**src/rtl/nes_gamepad_reader_pkg.sv**
```systemverilog
// nes_gamepad_reader_pkg: FSM state encodings and button bit positions shared with the pad emulator and game core
package nes_gamepad_reader_pkg;
  localparam logic [2:0] ST_IDLE     = 3'd0;
  localparam logic [2:0] ST_LATCH    = 3'd1;
  localparam logic [2:0] ST_SETTLE   = 3'd2;
  localparam logic [2:0] ST_PULSE_HI = 3'd3;
  localparam logic [2:0] ST_PULSE_LO = 3'd4;
  localparam logic [2:0] ST_DONE     = 3'd5;
  localparam int BTN_A      = 0;
  localparam int BTN_B      = 1;
  localparam int BTN_SELECT = 2;
  localparam int BTN_START  = 3;
  localparam int BTN_UP     = 4;
  localparam int BTN_DOWN   = 5;
  localparam int BTN_LEFT   = 6;
  localparam int BTN_RIGHT  = 7;
endpackage

```
**src/rtl/nes_gamepad_reader_sync.sv**
```systemverilog
// nes_gamepad_reader_sync: generic 2-flop synchroniser
//   clk_i, rst_i (async, active-high), d_i asynchronous input, q_o synchronised output.
//   RST_VAL is the value both flops take in reset (1 = serial line idle-high).
module nes_gamepad_reader_sync #(
  parameter logic RST_VAL = 1'b1
) (
  input  logic clk_i,
  input  logic rst_i,
  input  logic d_i,
  output logic q_o
);
  logic [1:0] ff_q;
  always_ff @(posedge clk_i or posedge rst_i)
    if (rst_i) ff_q <= {2{RST_VAL}};
    else ff_q <= {ff_q[0], d_i};
  assign q_o = ff_q[1];
endmodule

```
**src/rtl/nes_gamepad_reader.sv**
```systemverilog
// nes_gamepad_reader: host-side NES pad reader; latches the pad, clocks out 8 bits, presents active-high buttons
//   clk_i clock, reset_i async active-high reset, poll_en_i continuous polling enable,
//   data_in_i serial pad data (active-low, async), latch_o / pulse_o pad strobes,
//   buttons_o [0]A [1]B [2]Select [3]Start [4]Up [5]Down [6]Left [7]Right (1 = pressed),
//   valid_o one-cycle strobe asserted in the cycle buttons_o takes a new frame.
module nes_gamepad_reader
  import nes_gamepad_reader_pkg::*;
#(
  parameter int LATCH_CYCLES = 600,
  parameter int HALF_CYCLES  = 300,
  parameter int POLL_CYCLES  = 833333
) (
  input  logic       clk_i,
  input  logic       reset_i,
  input  logic       poll_en_i,
  input  logic       data_in_i,
  output logic       latch_o,
  output logic       pulse_o,
  output logic [7:0] buttons_o,
  output logic       valid_o
);
  localparam int M1   = LATCH_CYCLES > HALF_CYCLES ? LATCH_CYCLES : HALF_CYCLES;
  localparam int MAXC = M1 > POLL_CYCLES ? M1 : POLL_CYCLES;
  localparam int CW   = $clog2(MAXC + 1);
  localparam logic [CW-1:0] LATCH_END = CW'(LATCH_CYCLES - 1);
  localparam logic [CW-1:0] HALF_END  = CW'(HALF_CYCLES - 1);
  localparam logic [CW-1:0] POLL_END  = CW'(POLL_CYCLES - 1);
  logic [2:0] state_q, state_d;
  logic [CW-1:0] cnt_q, cnt_d;
  logic [2:0] bit_q, bit_d;
  logic [7:0] sr_q, sr_d;
  logic [7:0] buttons_q;
  logic latch_q, pulse_q, valid_q;
  logic data_s, sample;
  nes_gamepad_reader_sync #(.RST_VAL(1'b1)) u_sync (
    .clk_i (clk_i),
    .rst_i (reset_i),
    .d_i   (data_in_i),
    .q_o   (data_s)
  );
  // Pad drives 0 for pressed.
  assign sample = ~data_s;
  always_comb begin
    state_d = state_q;
    cnt_d   = cnt_q + 1'b1;
    bit_d   = bit_q;
    sr_d    = sr_q;
    case (state_q)
      ST_IDLE: begin
        cnt_d = (!poll_en_i || cnt_q == POLL_END) ? '0 : cnt_q + 1'b1;
        if (poll_en_i && cnt_q == POLL_END) state_d = ST_LATCH;
      end
      ST_LATCH:
        if (cnt_q == LATCH_END) begin
          state_d = ST_SETTLE;
          cnt_d   = '0;
        end
      ST_SETTLE:
        if (cnt_q == HALF_END) begin
          state_d = ST_PULSE_HI;
          cnt_d   = '0;
          sr_d[0] = sample;
          bit_d   = 3'd1;
        end
      ST_PULSE_HI:
        if (cnt_q == HALF_END) begin
          state_d = ST_PULSE_LO;
          cnt_d   = '0;
        end
      ST_PULSE_LO:
        if (cnt_q == HALF_END) begin
          cnt_d       = '0;
          sr_d[bit_q] = sample;
          state_d     = bit_q == 3'd7 ? ST_DONE : ST_PULSE_HI;
          bit_d       = bit_q == 3'd7 ? bit_q : bit_q + 3'd1;
        end
      ST_DONE: begin
        state_d = ST_IDLE;
        cnt_d   = '0;
      end
      default: begin
        state_d = ST_IDLE;
        cnt_d   = '0;
      end
    endcase
  end
  // Strobes are registered from the next state so they line up exactly with the state they belong to.
  always_ff @(posedge clk_i or posedge reset_i)
    if (reset_i) begin
      state_q   <= ST_IDLE;
      cnt_q     <= '0;
      bit_q     <= '0;
      sr_q      <= '0;
      buttons_q <= '0;
      latch_q   <= 1'b0;
      pulse_q   <= 1'b0;
      valid_q   <= 1'b0;
    end else begin
      state_q   <= state_d;
      cnt_q     <= cnt_d;
      bit_q     <= bit_d;
      sr_q      <= sr_d;
      latch_q   <= state_d == ST_LATCH;
      pulse_q   <= state_d == ST_PULSE_HI;
      valid_q   <= state_d == ST_DONE;
      if (state_d == ST_DONE) buttons_q <= sr_d;
    end
  assign latch_o   = latch_q;
  assign pulse_o   = pulse_q;
  assign buttons_o = buttons_q;
  assign valid_o   = valid_q;
endmodule

```
**config.mk**
```make
export PLATFORM = ihp-sg13g2
export DESIGN_NAME = nes_gamepad_reader
export DESIGN_NICKNAME = d
export VERILOG_FILES = /design/src/rtl/nes_gamepad_reader_pkg.sv /design/src/rtl/nes_gamepad_reader_sync.sv /design/src/rtl/nes_gamepad_reader.sv
export SDC_FILE = /design/constraint.sdc
export NUM_CORES = 1
export LEC_CHECK = 0
export BUFFER_PORTS_ARGS = -buffer_cell sg13g2_buf_2
export CORE_UTILIZATION = 49
export CTS_CLUSTER_SIZE = 5
export DETAILED_ROUTE_END_ITERATION = 6
export PLACE_DENSITY = 0.79
export SKIP_LAST_GASP = 1
export SLEW_MARGIN = 20
export SYNTH_ARGS = -nofsm -noshare
export SYNTH_HDL_FRONTEND = slang
export SYNTH_SLANG_ARGS = --single-unit
export TNS_END_PERCENT = 30
```
**constraint.sdc**
```tcl
create_clock -name clk_i -period 1.96 [get_ports clk_i]
set_input_delay 0.392 -clock clk_i [delete_from_list [all_inputs] [get_ports clk_i]]
set_output_delay 0.392 -clock clk_i [all_outputs]
set_load 0.01 [all_outputs]
```
-- Yosys cells after proc, flatten, opt, wreduce, memory -nomap -nowiden
Index checks and enable logic that the tools add are counted.
- flip-flop bits (word level): 47
- latch bits: 0
- bits in writable memories: 0
- bits in read-only memories: 0
- output and inout bits: 11
- memories: 0
- add/subtract/negate cells: 2
- $mul: 0
- divide/modulo/power cells: 0
- magnitude comparators: 2
- equality and inequality tests: 14
- shift-type cells: 0
- mux-type cells: 22
- bitwise operators: 1
- reduce and logical (&&, ||, !) cells: 8
- operators with widths (cell ; count):
    20-bit 2-to-1 mux ; 3
    20-bit case mux with 3 select lines ; 1
    3-bit 2-to-1 mux ; 9
    20-bit by 1-bit adder with 20-bit output, second input constant ; 1
    20-bit by 10-bit equality test with 1-bit output, second input constant ; 1
    20-bit equality test, second input constant ; 1
    20-bit by 9-bit equality test with 1-bit output, second input constant ; 1
    3-bit case mux with 5 select lines ; 1
    3-bit by 2-bit equality test with 1-bit output, second input constant ; 3
    3-bit equality test, second input constant ; 3
    8-bit bitwise mux ; 1
    8-bit 2-to-1 mux ; 1
    7-bit 2-to-1 mux ; 1
    3-bit by 1-bit equality test with 1-bit output, second input constant ; 2
    2-bit != test, second input constant ; 3
    3-bit case mux with 2 select lines ; 1
    3-bit by 4-bit less-than comparator with 1-bit output, second input constant ; 1
    4-bit AND reduction ; 1
    3-bit by 1-bit adder with 3-bit output, second input constant ; 1
    1-bit demux with 3-bit select ; 1
    3-bit by 1-bit greater-or-equal comparator with 1-bit output, second input constant ; 1
    3-bit logical NOT ; 1
    3-bit OR reduction ; 1
    1-bit logical AND ; 2
    6 further kinds ; 7

-- Depth between registers and ports, before layout
Gate-level depths: netlist of run 1.
- depth in word-level cells: 7
- gate-level depth with buffers: 7

-- Hierarchy
Synthesis of run 1 repeated with hierarchy kept, for this count alone.
- cells, all modules: 236
- area total of the unflattened synthesis: 4283.7 µm²
- modules (own cells, without submodules) (module ; instances ; cells each ; area each (µm²) ; sequential area each (µm²)):
    nes_gamepad_reader ; 1 ; 231 ; 4164.0 ; 2155.5
    nes_gamepad_reader_sync ; 1 ; 5 ; 119.8 ; 98.0

-- Least setup slack after synthesis of run 1
Ideal clock, no wire load.
- path type: register to register
- from: reg cnt_q[0]
- to: reg buttons_q[1], in the netlist buttons_o[1]
- data arrival time: 1312 ps
- required time: 1838 ps
- path slack: 526 ps
- cell stages (with the launch flop): 8
- buffers on the path: 1
- cells stage by stage: dfrbpq_1 nand2_2 or4_1 or4_1 buf_4 nor4_2 mux2_2 mux2_1
- RTL lines (what ; RTL line ; RTL):
    start: declaration ; nes_gamepad_reader.sv:29 ; logic [CW-1:0] cnt_q, cnt_d;
    start signal: assignment ; nes_gamepad_reader.sv:100 ; cnt_q <= cnt_d;
    20-bit by 9-bit equality test with 1-bit output ; nes_gamepad_reader.sv:71 ; if (cnt_q == HALF_END) begin
    8-bit 2-to-1 mux ; nes_gamepad_reader.sv:71 ;
    7-bit 2-to-1 mux ; nes_gamepad_reader.sv:48 ; case (state_q)
    via sr_d[1] ; nes_gamepad_reader.sv:31 ; logic [7:0] sr_q, sr_d;
    end signal: assignment ; nes_gamepad_reader.sv:106 ; if (state_d == ST_DONE) buttons_q <= sr_d;
    end: declaration ; nes_gamepad_reader.sv:32 ; logic [7:0] buttons_q;
The timed path passes the listed nets, and every way through them passes these cells.
A chain may end at the register's enable or synchronous reset.

-- Worst setup path in the final report of run 1
- from: reg cnt_q[0]
- to: reg buttons_q[6], in the netlist buttons_o[6]
The elaborated chain is that of the path after synthesis.

==> summary.md, run 1 <==
| Metric | Value |
|---|---|
| Outcome | completed |
| Final core occ | 0.546 |
| Final period utilization | 0.862 |
| CTS buffer count | 9 |
| # DRC | 0 |
| Hold Path Sink | u_sync.ff_q[1] |
| Initial antenna violation count | 0 |
| First-pass GRT wire length | around 11 mm |
| Fill cells | approximately 450 |
| Largest net degree at the start of global routing | 9 |
| Clock sink total | 46 |
| Hold depth | 0 |
| Leakage power | 261 nW |
| Syn avg cell area | 18.6 µm² |
| CP startpoint kind | flip-flop |
| TAP cells | 0 |
| Top-area cell type share of the netlist area | 0.523 |
| Worst reg2reg startpoint | cnt_q[0] |
| Pwr dens | between 300 and 400 nW/µm² |
| Synth area leader | dfrbpq_1 |
| Worst R2R Path Depth | 7 |
| Htree depth | 3 |
| Metal2 WL | 3.40 mm |
| Hold Crit Start | u_sync.ff_q[0] |
| Starting Density | 0.510 |
| WL Metal4 | 167 µm |
| Crit path max fanout | 8 |
| FF-to-FF setup slack | 0.27 ns |
| Cell variety after synth | 32 |
| WP data required | 2.08 ns |
| Detailed placement HPWL | 4.80 mm |
| RSZ-0062 raised after global routing | no |
| CTS root buffer | buf_4 |
| Die height | between 100 and 150 µm |
| Dominant cell by count in the synthesized netlist | dfrbpq_1 |
| Synthesized Nets | 236 |
| Synthesized flop and latch total | 46 |
| Vias per cell | 6.58 |
| Vias in the first global route | 1,837 |
| I/O Pins | 15 |
| Ys Warns | 1 |
| GRT Residual Overflow | 0 |
| Mapped Cells | ~230 |
| DRT antenna net count | 0 |
| Drt wl/cell | 24.1 µm |
| Post-route setup TNS | 0 ns |
| Hold_buf cts | 0 |
| Share of cells above drive strength 1 | 0.144 |
| Max Buffers Root-to-Sink | 2 |
| Die area | 16,600 µm² |
| Post-CTS Setup Inserts | 0 |
| Cts repair resizes | 0 |
| Worst slew pin tran | 0.339 ns |
| Worst r2r dst | buttons_o[6] |
| Synth area leaders | dfrbpq_1 (52%), mux2_1 (6.3%), nor2_1 (4.7%) |
| Post-Syn Area | 4310 µm² |
| Routed length on Metal3 | 2.77 mm |
| VDD IR max | 2.67 mV |
| Total GRT Usage | 0.0577 |
| GP Congestion | 0.440 |
| Rel. slew slack | 0.865 |
| Detailed-route wire length | 6.36 mm |
| Row count | 24 |
| Hold WC Path Type | flip-flop to flip-flop |
| DR iter-0 viols | 80 |
| Synth Flop Type | dfrbpq_1 |
| Max-cap check violation count | 0 |
| Layout Nets | 268 |
| Reg clk slew, reported paths | 0.04 ns |
| Core area | about 8400 µm² |
| Skew-Pair Late Insertion Delay | 0.23 ns |
| Worst Path Arrival | 1.80 ns |
| Worst Setup End Kind | flip-flop |
| Total number of vias | 1,738 |
| Critical path startpoint | cnt_q[0] |
| Max Fclk | 0.592 GHz |
| Clock Skew | approximately 0.0041 ns |
| Sequential share of the synthesized area | 0.523 |
| Hold Fails Final Rpt | 0 |
| Drt pass-1 iters | 4 |
| Max-fanout violation count | 0 |
| Synth-to-layout area growth | 7.21% |
| Setup violations, final | 0 |
| # diodes | 0 |
| Worst setup path class | flip-flop to flip-flop |
| Synth top cells by count | dfrbpq_1 (46), nor2_1 (28), nand2_1 (18) |
| IO buf count | 14 |
| Post-route minimum period | 1.69 ns |
| Chip width | 129 µm |
| Max-slew violation count | 0 |
| CTS tree | done |
-- cell families (layout without fill, tap and decap cells) --
family,count (synthesis),count (layout),share of synthesized area
mux,16,16,0.0678
compound gates,15,15,0.0350
simple gates,119,119,0.281
flops,46,46,0.523
xor+xnor,20,20,0.0674
buf+inv,16,48,0.0257
-- state kept, by name, summed over array words and instances, names as in the netlist --
signal and count:
buttons_o 8, bit_q 3, latch_o 1, cnt_q 20, state_q 3, valid_o 1
pulse_o 1, u_sync.ff_q 2, sr_q 7
-- how the worst max path moves through the flow --
stage	to
CTS	buttons_o[6]
global placement	buttons_o[4]
global route	buttons_o[6]
finish	buttons_o[6]
detailed placement	buttons_o[4]
floorplan	buttons_o[1]
-- metrics by stage --
step	instances	area, µm²	hold slack (ns)	setup WS [ns]	power [W]
after floorplan	232	4310	0.184	0.526	0.00129
after global placement	253	4470	0.186	0.342	0.00130
after detailed placement	253	4470	0.188	0.284	0.00131
after CTS	264	4620	0.201	0.280	0.00167
after global routing	264	4620	0.207	0.178	0.00171
final	264	4620	0.200	0.271	0.00166
-- report_power, final --
group / internal [W] / switching, W
clock network: 0.000172 / 0.000194
logic: 0.0000156 / 0.0000223
registers: 0.00124 / 0.0000134
total: 0.00143 / 0.000230
-- cell type report --
| class | count | area (µm²) | share of cell area |
|---|---|---|---|
| Inverter | 9 | 49.0 | 0.0106 |
| Clock inverter | 2 | 10.9 | 0.00236 |
| Multi-Input combinational cell | 170 | 1940 | 0.421 |
| Sequential cell | 46 | 2250 | 0.488 |
| Clock buffer | 9 | 131 | 0.0283 |
| Timing Repair Buffer | 28 | 230 | 0.0499 |
-- critical path, cell delays in order (launching register included) --
cell and delay [ns]:
dfrbpq_1 0.26, nand2_2 0.09, or4_1 0.28, or4_1 0.35
buf_2 0.15, nor4_2 0.13, mux2_1 0.19, mux2_1 0.12
-- cells in the final DEF (no fill, tap or decap) --
| cell type | netlist | layout |
|---|---|---|
| xnor2_1 | 7 | 7 |
| nand4_1 | 8 | 8 |
| nor4_2 | 9 | 9 |
| a221oi_1 | 1 | 1 |
| mux2_2 | 1 | 1 |
| nand3_1 | 10 | 10 |
| nand2_1 | 18 | 18 |
| or4_1 | 5 | 5 |
| nor3_1 | 7 | 7 |
| and2_1 | 3 | 3 |
| nor4_1 | 3 | 3 |
| nor2_1 | 28 | 28 |
| nand2b_1 | 6 | 6 |
| mux2_1 | 15 | 15 |
| nor2_2 | 1 | 1 |
| buf_4 | 1 | 9 |
| buf_2 | 2 | 15 |
| or2_1 | 5 | 5 |
| nor3_2 | 2 | 2 |
| a21oi_1 | 7 | 7 |
| nand3b_1 | 4 | 4 |
| a22oi_1 | 1 | 1 |
| and4_1 | 2 | 2 |
| nor2b_1 | 5 | 5 |
| nand2_2 | 1 | 1 |
| o21ai_1 | 4 | 4 |
| or3_1 | 2 | 2 |
| xor2_1 | 13 | 13 |
| buf_1 | 4 | 13 |
| inv_1 | 9 | 11 |
| a21o_1 | 2 | 2 |
| dfrbpq_1 | 46 | 46 |
-- routing by layer --
metal / track usage / share of wire / vias up
Metal1: - / - / 907
Metal2: 0.143 / 0.53 / 801
Metal3: 0.0933 / 0.44 / 28
Metal4: 0 / 0.026 / 2
Metal5: 0 / 0.0030 / -
(Power assumes the default switching activity.)
==> run 2: changes to the inputs <==
--- a/config.mk
+++ b/config.mk
@@ -14,5 +14,6 @@
 export SLEW_MARGIN = 20
 export SYNTH_ARGS = -nofsm -noshare
 export SYNTH_HDL_FRONTEND = slang
+export SYNTH_HIERARCHICAL = 1
 export SYNTH_SLANG_ARGS = --single-unit
 export TNS_END_PERCENT = 30
==> run 2 against run 1 <==
Compared with the run above:
- largest power group unchanged
- sequential share of layout area is 0.35 points higher
- final cell count up 1.9%
- core utilization decreased by 0.39 points
- synthesized cell count grew 1.7%
- routed wire length shrank 0.31%
- first-iteration DRC count fell by 20%
- largest cell class unchanged
==> summary.md, run 2 <==
| Metric | Value |
|---|---|
| Outcome | completed |
| Worst Setup End Kind | flip-flop |
| Post-route setup TNS | 0 ns (unchanged) |
| Max reg flops | 20 (unchanged) |
| WP data required | 2.08 ns (about the same) |
| Row count | 24 (unchanged) |
| Worst setup path class | flip-flop to flip-flop |
| Total number of vias | 1,692 (-2.6%) |
| Post-placement cell area | 4440 µm² (-0.73%) |
| Max-fanout violation count | 0 (unchanged) |
| First-pass GRT wire length | 10.4 mm (-1.3%) |
| Setup violations, final | 0 (unchanged) |
| IO buf count | 14 (unchanged) |
| Synth-to-layout area growth | 6.99% |
| Skew-Pair Late Insertion Delay | 0.24 ns (about the same) |
| Dominant cell by count in the synthesized netlist | dfrbpq_1 |
| CTS buffer count | 9 (unchanged) |
| Commonest non-fill, non-tap cells in the layout | dfrbpq_1 (46), nor2_1 (26), buf_2 (16), nand2_1 (15), mux2_1 (15) |
| DRT antenna net count | 0 (unchanged) |
| Largest net degree at the start of global routing | 9 (unchanged) |
| Design Area, Final | 4580 µm² (-0.71%) |
| Worst Path Arrival | 1.83 ns (+0.03 ns) |
| Hold WC Path Type | flip-flop to flip-flop |
| CTS tree | done |
| Max Buffers Root-to-Sink | 2 (unchanged) |
| GP Congestion | 0.436 (-1.1%) |
| Register area | 2250 µm² (unchanged) |
| Ys Warns | 4 (+3) |
| Hold Fails Final Rpt | 0 (unchanged) |
| VDD IR max | 1.89 mV (-29%) |
| Top-area cell type share of the netlist area | 0.526 (+0.00266) |
| CTS root buffer | buf_4 |
| # DRC | 0 (unchanged) |
| Worst slew pin tran | 0.385 ns (+0.0461 ns) |
| Detailed-route wire length | 6.34 mm (-0.31%) |
| Vias per cell | 6.29 (-4.5%) |
| Mapped Cells | 236 (+1.7%) |
| TAP cells | 0 (unchanged) |
| Leakage power | 259 nW (-0.85%) |
| Max Fclk | 0.582 GHz (-1.8%) |
| GRT Residual Overflow | 0 (unchanged) |
| Cell variety after synth | 34 (+6.3%) |
| RSZ-0062 raised after global routing | no |
| Core area | 8450 µm² (unchanged) |
| Synth Flop Type | dfrbpq_1 |
| Syn avg cell area | 18.2 µm² (-2.2%) |
| Synthesized flop and latch total | 46 (unchanged) |
| Total GRT Usage | 0.0582 (+0.000483) |
| Biggest register | cnt_q |
| Synth area leader | dfrbpq_1 |
| Top routing layer in use | Metal4 |
| Pwr dens | 367 nW/µm² (+2.2%) |
| Chip width | 129 µm (-0.19%) |
| Initial antenna violation count | 0 (unchanged) |
| CP startpoint kind | flip-flop |
| Synth top cells by count | dfrbpq_1 (46), nor2_1 (26), mux2_1 (15), nand2_1 (15), a21oi_1 (13) |
| Cell breakdown of the critical path | or4_1, nor4_2, a21oi_2, or4_1, o21ai_1, buf_1, mux2_1 |
| Routed length on Metal3 | 2.51 mm (-9.7%) |
| Cell mode on critical path | or4_1 |
| Crit path max fanout | 8 (unchanged) |
| Clock sink total | 46 (unchanged) |
| Die height | 129 µm (-0.19%) |
| Layout Nets | 273 (+1.9%) |
| Htree depth | 3 (unchanged) |
| Cts repair resizes | 0 (unchanged) |
| Reg clk slew, reported paths | 0.04 ns (about the same) |
| Highest cell delay on the worst timing path | 0.26 ns (-0.09 ns) |
| Share of cells above drive strength 1 | 0.130 (-0.0138) |
| Crit-path slowest cell | nor4_2 |
| Commonest non-fill, non-tap cell in the layout | dfrbpq_1 |
| Sequential share of the synthesized area | 0.526 (+0.00266) |
| Hold_buf cts | 0 (unchanged) |
| Metal2 WL | 3.65 mm (+7.1%) |
| I/O Pins | 15 (unchanged) |
| Post-route minimum period | 1.72 ns (+0.0306 ns) |
| Detailed placement HPWL | 4.95 mm (+3.2%) |
| DR iter-0 viols | 64 (-20%) |
| Multi-input logic area | 1870 µm² (-3.8%) |
| Starting Density | 0.507 (-0.00258) |
| Vias in the first global route | 1,701 (-7.4%) |
| Drt wl/cell | 23.6 µm (-2.2%) |
| Synthesized Nets | 240 (+1.7%) |
| # diodes | 0 (unchanged) |
| Max-slew violation count | 0 (unchanged) |
| Drt pass-1 iters | 4 (unchanged) |
| Die area | 16,500 µm² (-0.37%) |
| WL Metal4 | 191 µm (+14%) |
| Synth area leaders | dfrbpq_1 (53%), mux2_1 (6.4%), nor2_1 (4.4%) |
| Final core occ | 0.543 (-0.00387) |
| Post-Syn Area | 4280 µm² (-0.51%) |
| Clock Skew | 0.00806 ns (+0.00400 ns) |
| Max-cap check violation count | 0 (unchanged) |
| Rel. slew slack | 0.846 (-0.0184) |
| Post-CTS Setup Inserts | 0 (unchanged) |
| Final period utilization | 0.877 (+0.0156) |
| Fill cells | 470 (+3.5%) |
==> run 2: report_power, final <==
group / internal (W) / switching (W) / total (W)
Clock: 0.000172 / 0.000196 / 0.000368
Sequential: 0.00127 / 0.00000673 / 0.00128
Combinational: 0.0000116 / 0.0000234 / 0.0000350
Total: 0.00145 / 0.000226 / 0.00168
==> run 2: per-layer routing <==
layer,vias to the layer above,GRT usage
Metal5,-,0
Metal4,0,0
Metal3,35,0.0841
Metal2,732,0.158
Metal1,925,-
==> run 2: worst paths after layout <==
check	startpoint	end	slack, ns	depth (start not counted)
max	cnt_q[15]	buttons_o[2]	0.24	7
min	u_sync/ff_q[0]	u_sync/ff_q[1]	0.20	0
max reg2reg	cnt_q[15]	buttons_o[2]	0.24	7
min reg2reg	u_sync/ff_q[0]	u_sync/ff_q[1]	0.20	0
max in group asynchronous	reset_i	cnt_q[18]	1.09	4
min in group asynchronous	reset_i	u_sync/ff_q[0]	0.36	2
==> run 2: through the flow <==
stage / std cells / setup slack (ns) / total power [W] / hold slack (ns)
floorplan: 236 / 0.536 / 0.00132 / 0.184
global placement: 258 / 0.322 / 0.00133 / 0.187
detailed placement: 258 / 0.229 / 0.00133 / 0.184
CTS: 269 / 0.222 / 0.00169 / 0.197
global route: 269 / 0.0855 / 0.00173 / 0.201
finish: 269 / 0.241 / 0.00168 / 0.197
==> run 2: cell families (layout without fill, tap and decap cells) <==
family / Yosys count / in the layout / synth area share
AO/OA/AOI/OAI: 29 / 29 / 0.0669
XOR/XNOR: 18 / 18 / 0.0610
buffers and inverters: 20 / 53 / 0.0381
flip-flops: 46 / 46 / 0.526
multiplexers: 15 / 15 / 0.0635
AND/OR/NAND/NOR: 108 / 108 / 0.244
==> run 2: critical path, delay by kind of cell (launching register included) <==
| family | cells | cell delay [ns] |
|---|---|---|
| AO/OA/AOI/OAI | 2 | 0.19 |
| buffers and inverters | 1 | 0.23 |
| flip-flops | 1 | 0.23 |
| multiplexers | 1 | 0.21 |
| AND/OR/NAND/NOR | 3 | 0.74 |
==> run 2: layout make-up <==
cell class,instances,area share
clock buffer,9,0.0285
clock inverter,2,0.00238
inverter,14,0.0178
multi-input combinational,170,0.407
sequential,46,0.492
timing repair buffer,28,0.0523
==> run 3: changes to the inputs <==
--- a/config.mk
+++ b/config.mk
@@ -6,10 +6,11 @@
 export NUM_CORES = 1
 export LEC_CHECK = 0
 export BUFFER_PORTS_ARGS = -buffer_cell sg13g2_buf_2
-export CORE_UTILIZATION = 49
+export CORE_ASPECT_RATIO = 1.25
+export CORE_UTILIZATION = 40
 export CTS_CLUSTER_SIZE = 5
 export DETAILED_ROUTE_END_ITERATION = 6
-export PLACE_DENSITY = 0.79
+export PLACE_DENSITY = 0.68
 export SKIP_LAST_GASP = 1
 export SLEW_MARGIN = 20
 export SYNTH_ARGS = -nofsm -noshare
==> run 3 against run 2 <==
Compared with the run above:
- clock skew about the same
- final area rose by 0.32%
- worst hold slack better by 0.0054 ns
- via count grew 4.7%
- core utilization fell by 10 points
- setup slack lost 0.0073 ns
- routed wire length about the same
- non-clock buffer count is 3 higher
- flip-flop and latch count unchanged
- critical endpoint is now buttons_o[6]
==> summary.md, run 3 (synthesis gave the netlist of run 2 again) <==
| Metric | Value |
|---|---|
| Worst setup path class | flip-flop to flip-flop |
| Worst Path Arrival | 1.84 ns (about the same) |
| Drt pass-1 iters | 4 (unchanged) |
| Detailed-route wire length | 6.35 mm (about the same) |
| Biggest register | cnt_q |
| GRT Residual Overflow | 0 (unchanged) |
| VDD IR max | 2.51 mV (+33%) |
| WP data required | 2.07 ns (about the same) |
| Reg clk slew, reported paths | 0.05 ns (about the same) |
| Place WS | 0.270 ns (+0.0415 ns) |
| Commonest non-fill, non-tap cell in the layout | dfrbpq_1 |
| Cell breakdown of the critical path | or4_1, nor4_2, a21oi_2, or4_1, o21ai_1, buf_1, mux2_1 |
| Post-route setup TNS | 0 ns (unchanged) |
| Hold_buf cts | 0 (unchanged) |
| Core area | 10,500 µm² (+24%) |
| Max-fanout violation count | 0 (unchanged) |
| # DRC | 0 (unchanged) |
| Total GRT Usage | 0.0503 (-0.00792) |
| CTS buffer count | 9 (unchanged) |
| Crit path max fanout | 8 (unchanged) |
| Vias per cell | 6.51 (+3.6%) |
| CP top delay family | simple AND/OR/NAND/NOR gates |
| Detailed placement HPWL | 4.92 mm (-0.54%) |
| Post-CTS Setup Inserts | 0 (unchanged) |
| Setup ws final | 0.233 ns (-0.00726 ns) |
| Worst Setup End Kind | flip-flop |
| Outcome | completed |
| Final period utilization | 0.881 (+0.00371) |
| CP bufs+invs | 1 (unchanged) |
| TAP cells | 0 (unchanged) |
| Layout Nets | 276 (+1.1%) |
| Total number of vias | 1,772 (+4.7%) |
| Row count | 30 (+25%) |
| CTS tree | done |
| Synth-to-layout area growth | 7.33% |
| Drt wl/cell | 23.3 µm (-1.1%) |
| First-pass GRT wire length | 10.5 mm (+0.34%) |
| CTS root buffer | buf_4 |
| Cell mode on critical path | or4_1 |
| Vias in the first global route | 1,802 (+5.9%) |
| GP Congestion | 0.436 (unchanged) |
| DR iter-0 viols | 138 (+120%) |
| Post-route minimum period | 1.73 ns (+0.00726 ns) |
| Highest cell delay on the worst timing path | 0.26 ns (about the same) |
| Setup violations, final | 0 (unchanged) |
| Htree depth | 3 (unchanged) |
| Skew-Pair Late Insertion Delay | 0.23 ns (about the same) |
| Max Buffers Root-to-Sink | 2 (unchanged) |
| RSZ-0062 raised after global routing | no |
| Leakage power | 380 nW (+47%) |
| Rel. slew slack | 0.854 (+0.00764) |
| Clock sink total | 46 (unchanged) |
| Crit-path slowest cell | nor4_2 |
| Die height | 151 µm (+17%) |
| Worst slew pin tran | 0.366 ns (-0.0192 ns) |
| DRT antenna net count | 0 (unchanged) |
| Share of cells above drive strength 1 | 0.125 (-0.00511) |
| Initial antenna violation count | 0 (unchanged) |
| IO buf count | 14 (unchanged) |
| Die area | 19,200 µm² (+16%) |
| Largest net degree at the start of global routing | 9 (unchanged) |
| Max-cap check violation count | 0 (unchanged) |
| Max Fclk | 0.579 GHz (-0.42%) |
| Clock Skew | 0.00817 ns (+0.000113 ns) |
| Chip width | 128 µm (-0.73%) |
| CP startpoint kind | flip-flop |
| Max reg flops | 20 (unchanged) |
| # diodes | 0 (unchanged) |
| Starting Density | 0.410 (-0.0972) |
| Commonest non-fill, non-tap cells in the layout | dfrbpq_1 (46), nor2_1 (26), buf_2 (16) |
| Pwr dens | 366 nW/µm² (-0.17%) |
| Cts repair resizes | 0 (unchanged) |
| Hold WC Path Type | flip-flop to flip-flop |
| Hold Fails Final Rpt | 0 (unchanged) |
| I/O Pins | 15 (unchanged) |
| Max-slew violation count | 0 (unchanged) |
## run 3: routing by layer
layer   track usage  vias up  wire length (µm)
Metal1            -      925                 -
Metal4     0.000749        0               254
Metal5            0        -                 0
Metal2        0.135      801              3490
Metal3       0.0732       46              2610
## run 3: final cells by class
class / count / area, µm²
multi-input combinational: 170 / 1870
fill: 641 / 5850
clock buffer: 9 / 131
sequential: 46 / 2250
inverter: 14 / 81.6
timing repair buffer: 31 / 254
clock inverter: 2 / 10.9
## run 3: path summary, 6_finish.rpt
check	end	from	cells past startpoint	slack, ns
hold / removal	u_sync/ff_q[1]	u_sync/ff_q[0]	0	0.20
setup reg to reg	buttons_o[6]	cnt_q[15]	7	0.23
hold reg to reg	u_sync/ff_q[1]	u_sync/ff_q[0]	0	0.20
setup / recovery	buttons_o[6]	cnt_q[15]	7	0.23
max in group asynchronous	cnt_q[2]	reset_i	4	1.04
min in group asynchronous	u_sync/ff_q[0]	reset_i	2	0.36
## run 3: metrics by stage
step / hold slack (ns) / utilization / power [W] / cell area (µm²) / cells
after floorplan: 0.184 / - / 0.00132 / 4280 / 236
after global placement: 0.186 / 0.426 / 0.00133 / 4460 / 261
after detailed placement: 0.187 / 0.426 / 0.00133 / 4460 / 261
after CTS: 0.203 / 0.440 / 0.00170 / 4600 / 272
after global routing: 0.202 / 0.440 / 0.00173 / 4600 / 272
final: 0.202 / 0.440 / 0.00168 / 4600 / 272
## run 3: report_power, final
group | internal, W | total (W) | switching [W]
sequential | 0.00127 | 0.00128 | 0.00000551
combinational | 0.0000118 | 0.0000353 | 0.0000235
clock | 0.000172 | 0.000371 | 0.000199
total | 0.00145 | 0.00168 | 0.000228
## run 3: worst register-to-register path, stage by stage (launching register included)
cell and delay, ns:
dfrbpq_1 0.24, or4_1 0.25, nor4_2 0.26, a21oi_2 0.12, or4_1 0.25, o21ai_1 0.08, buf_1 0.22, mux2_1 0.20
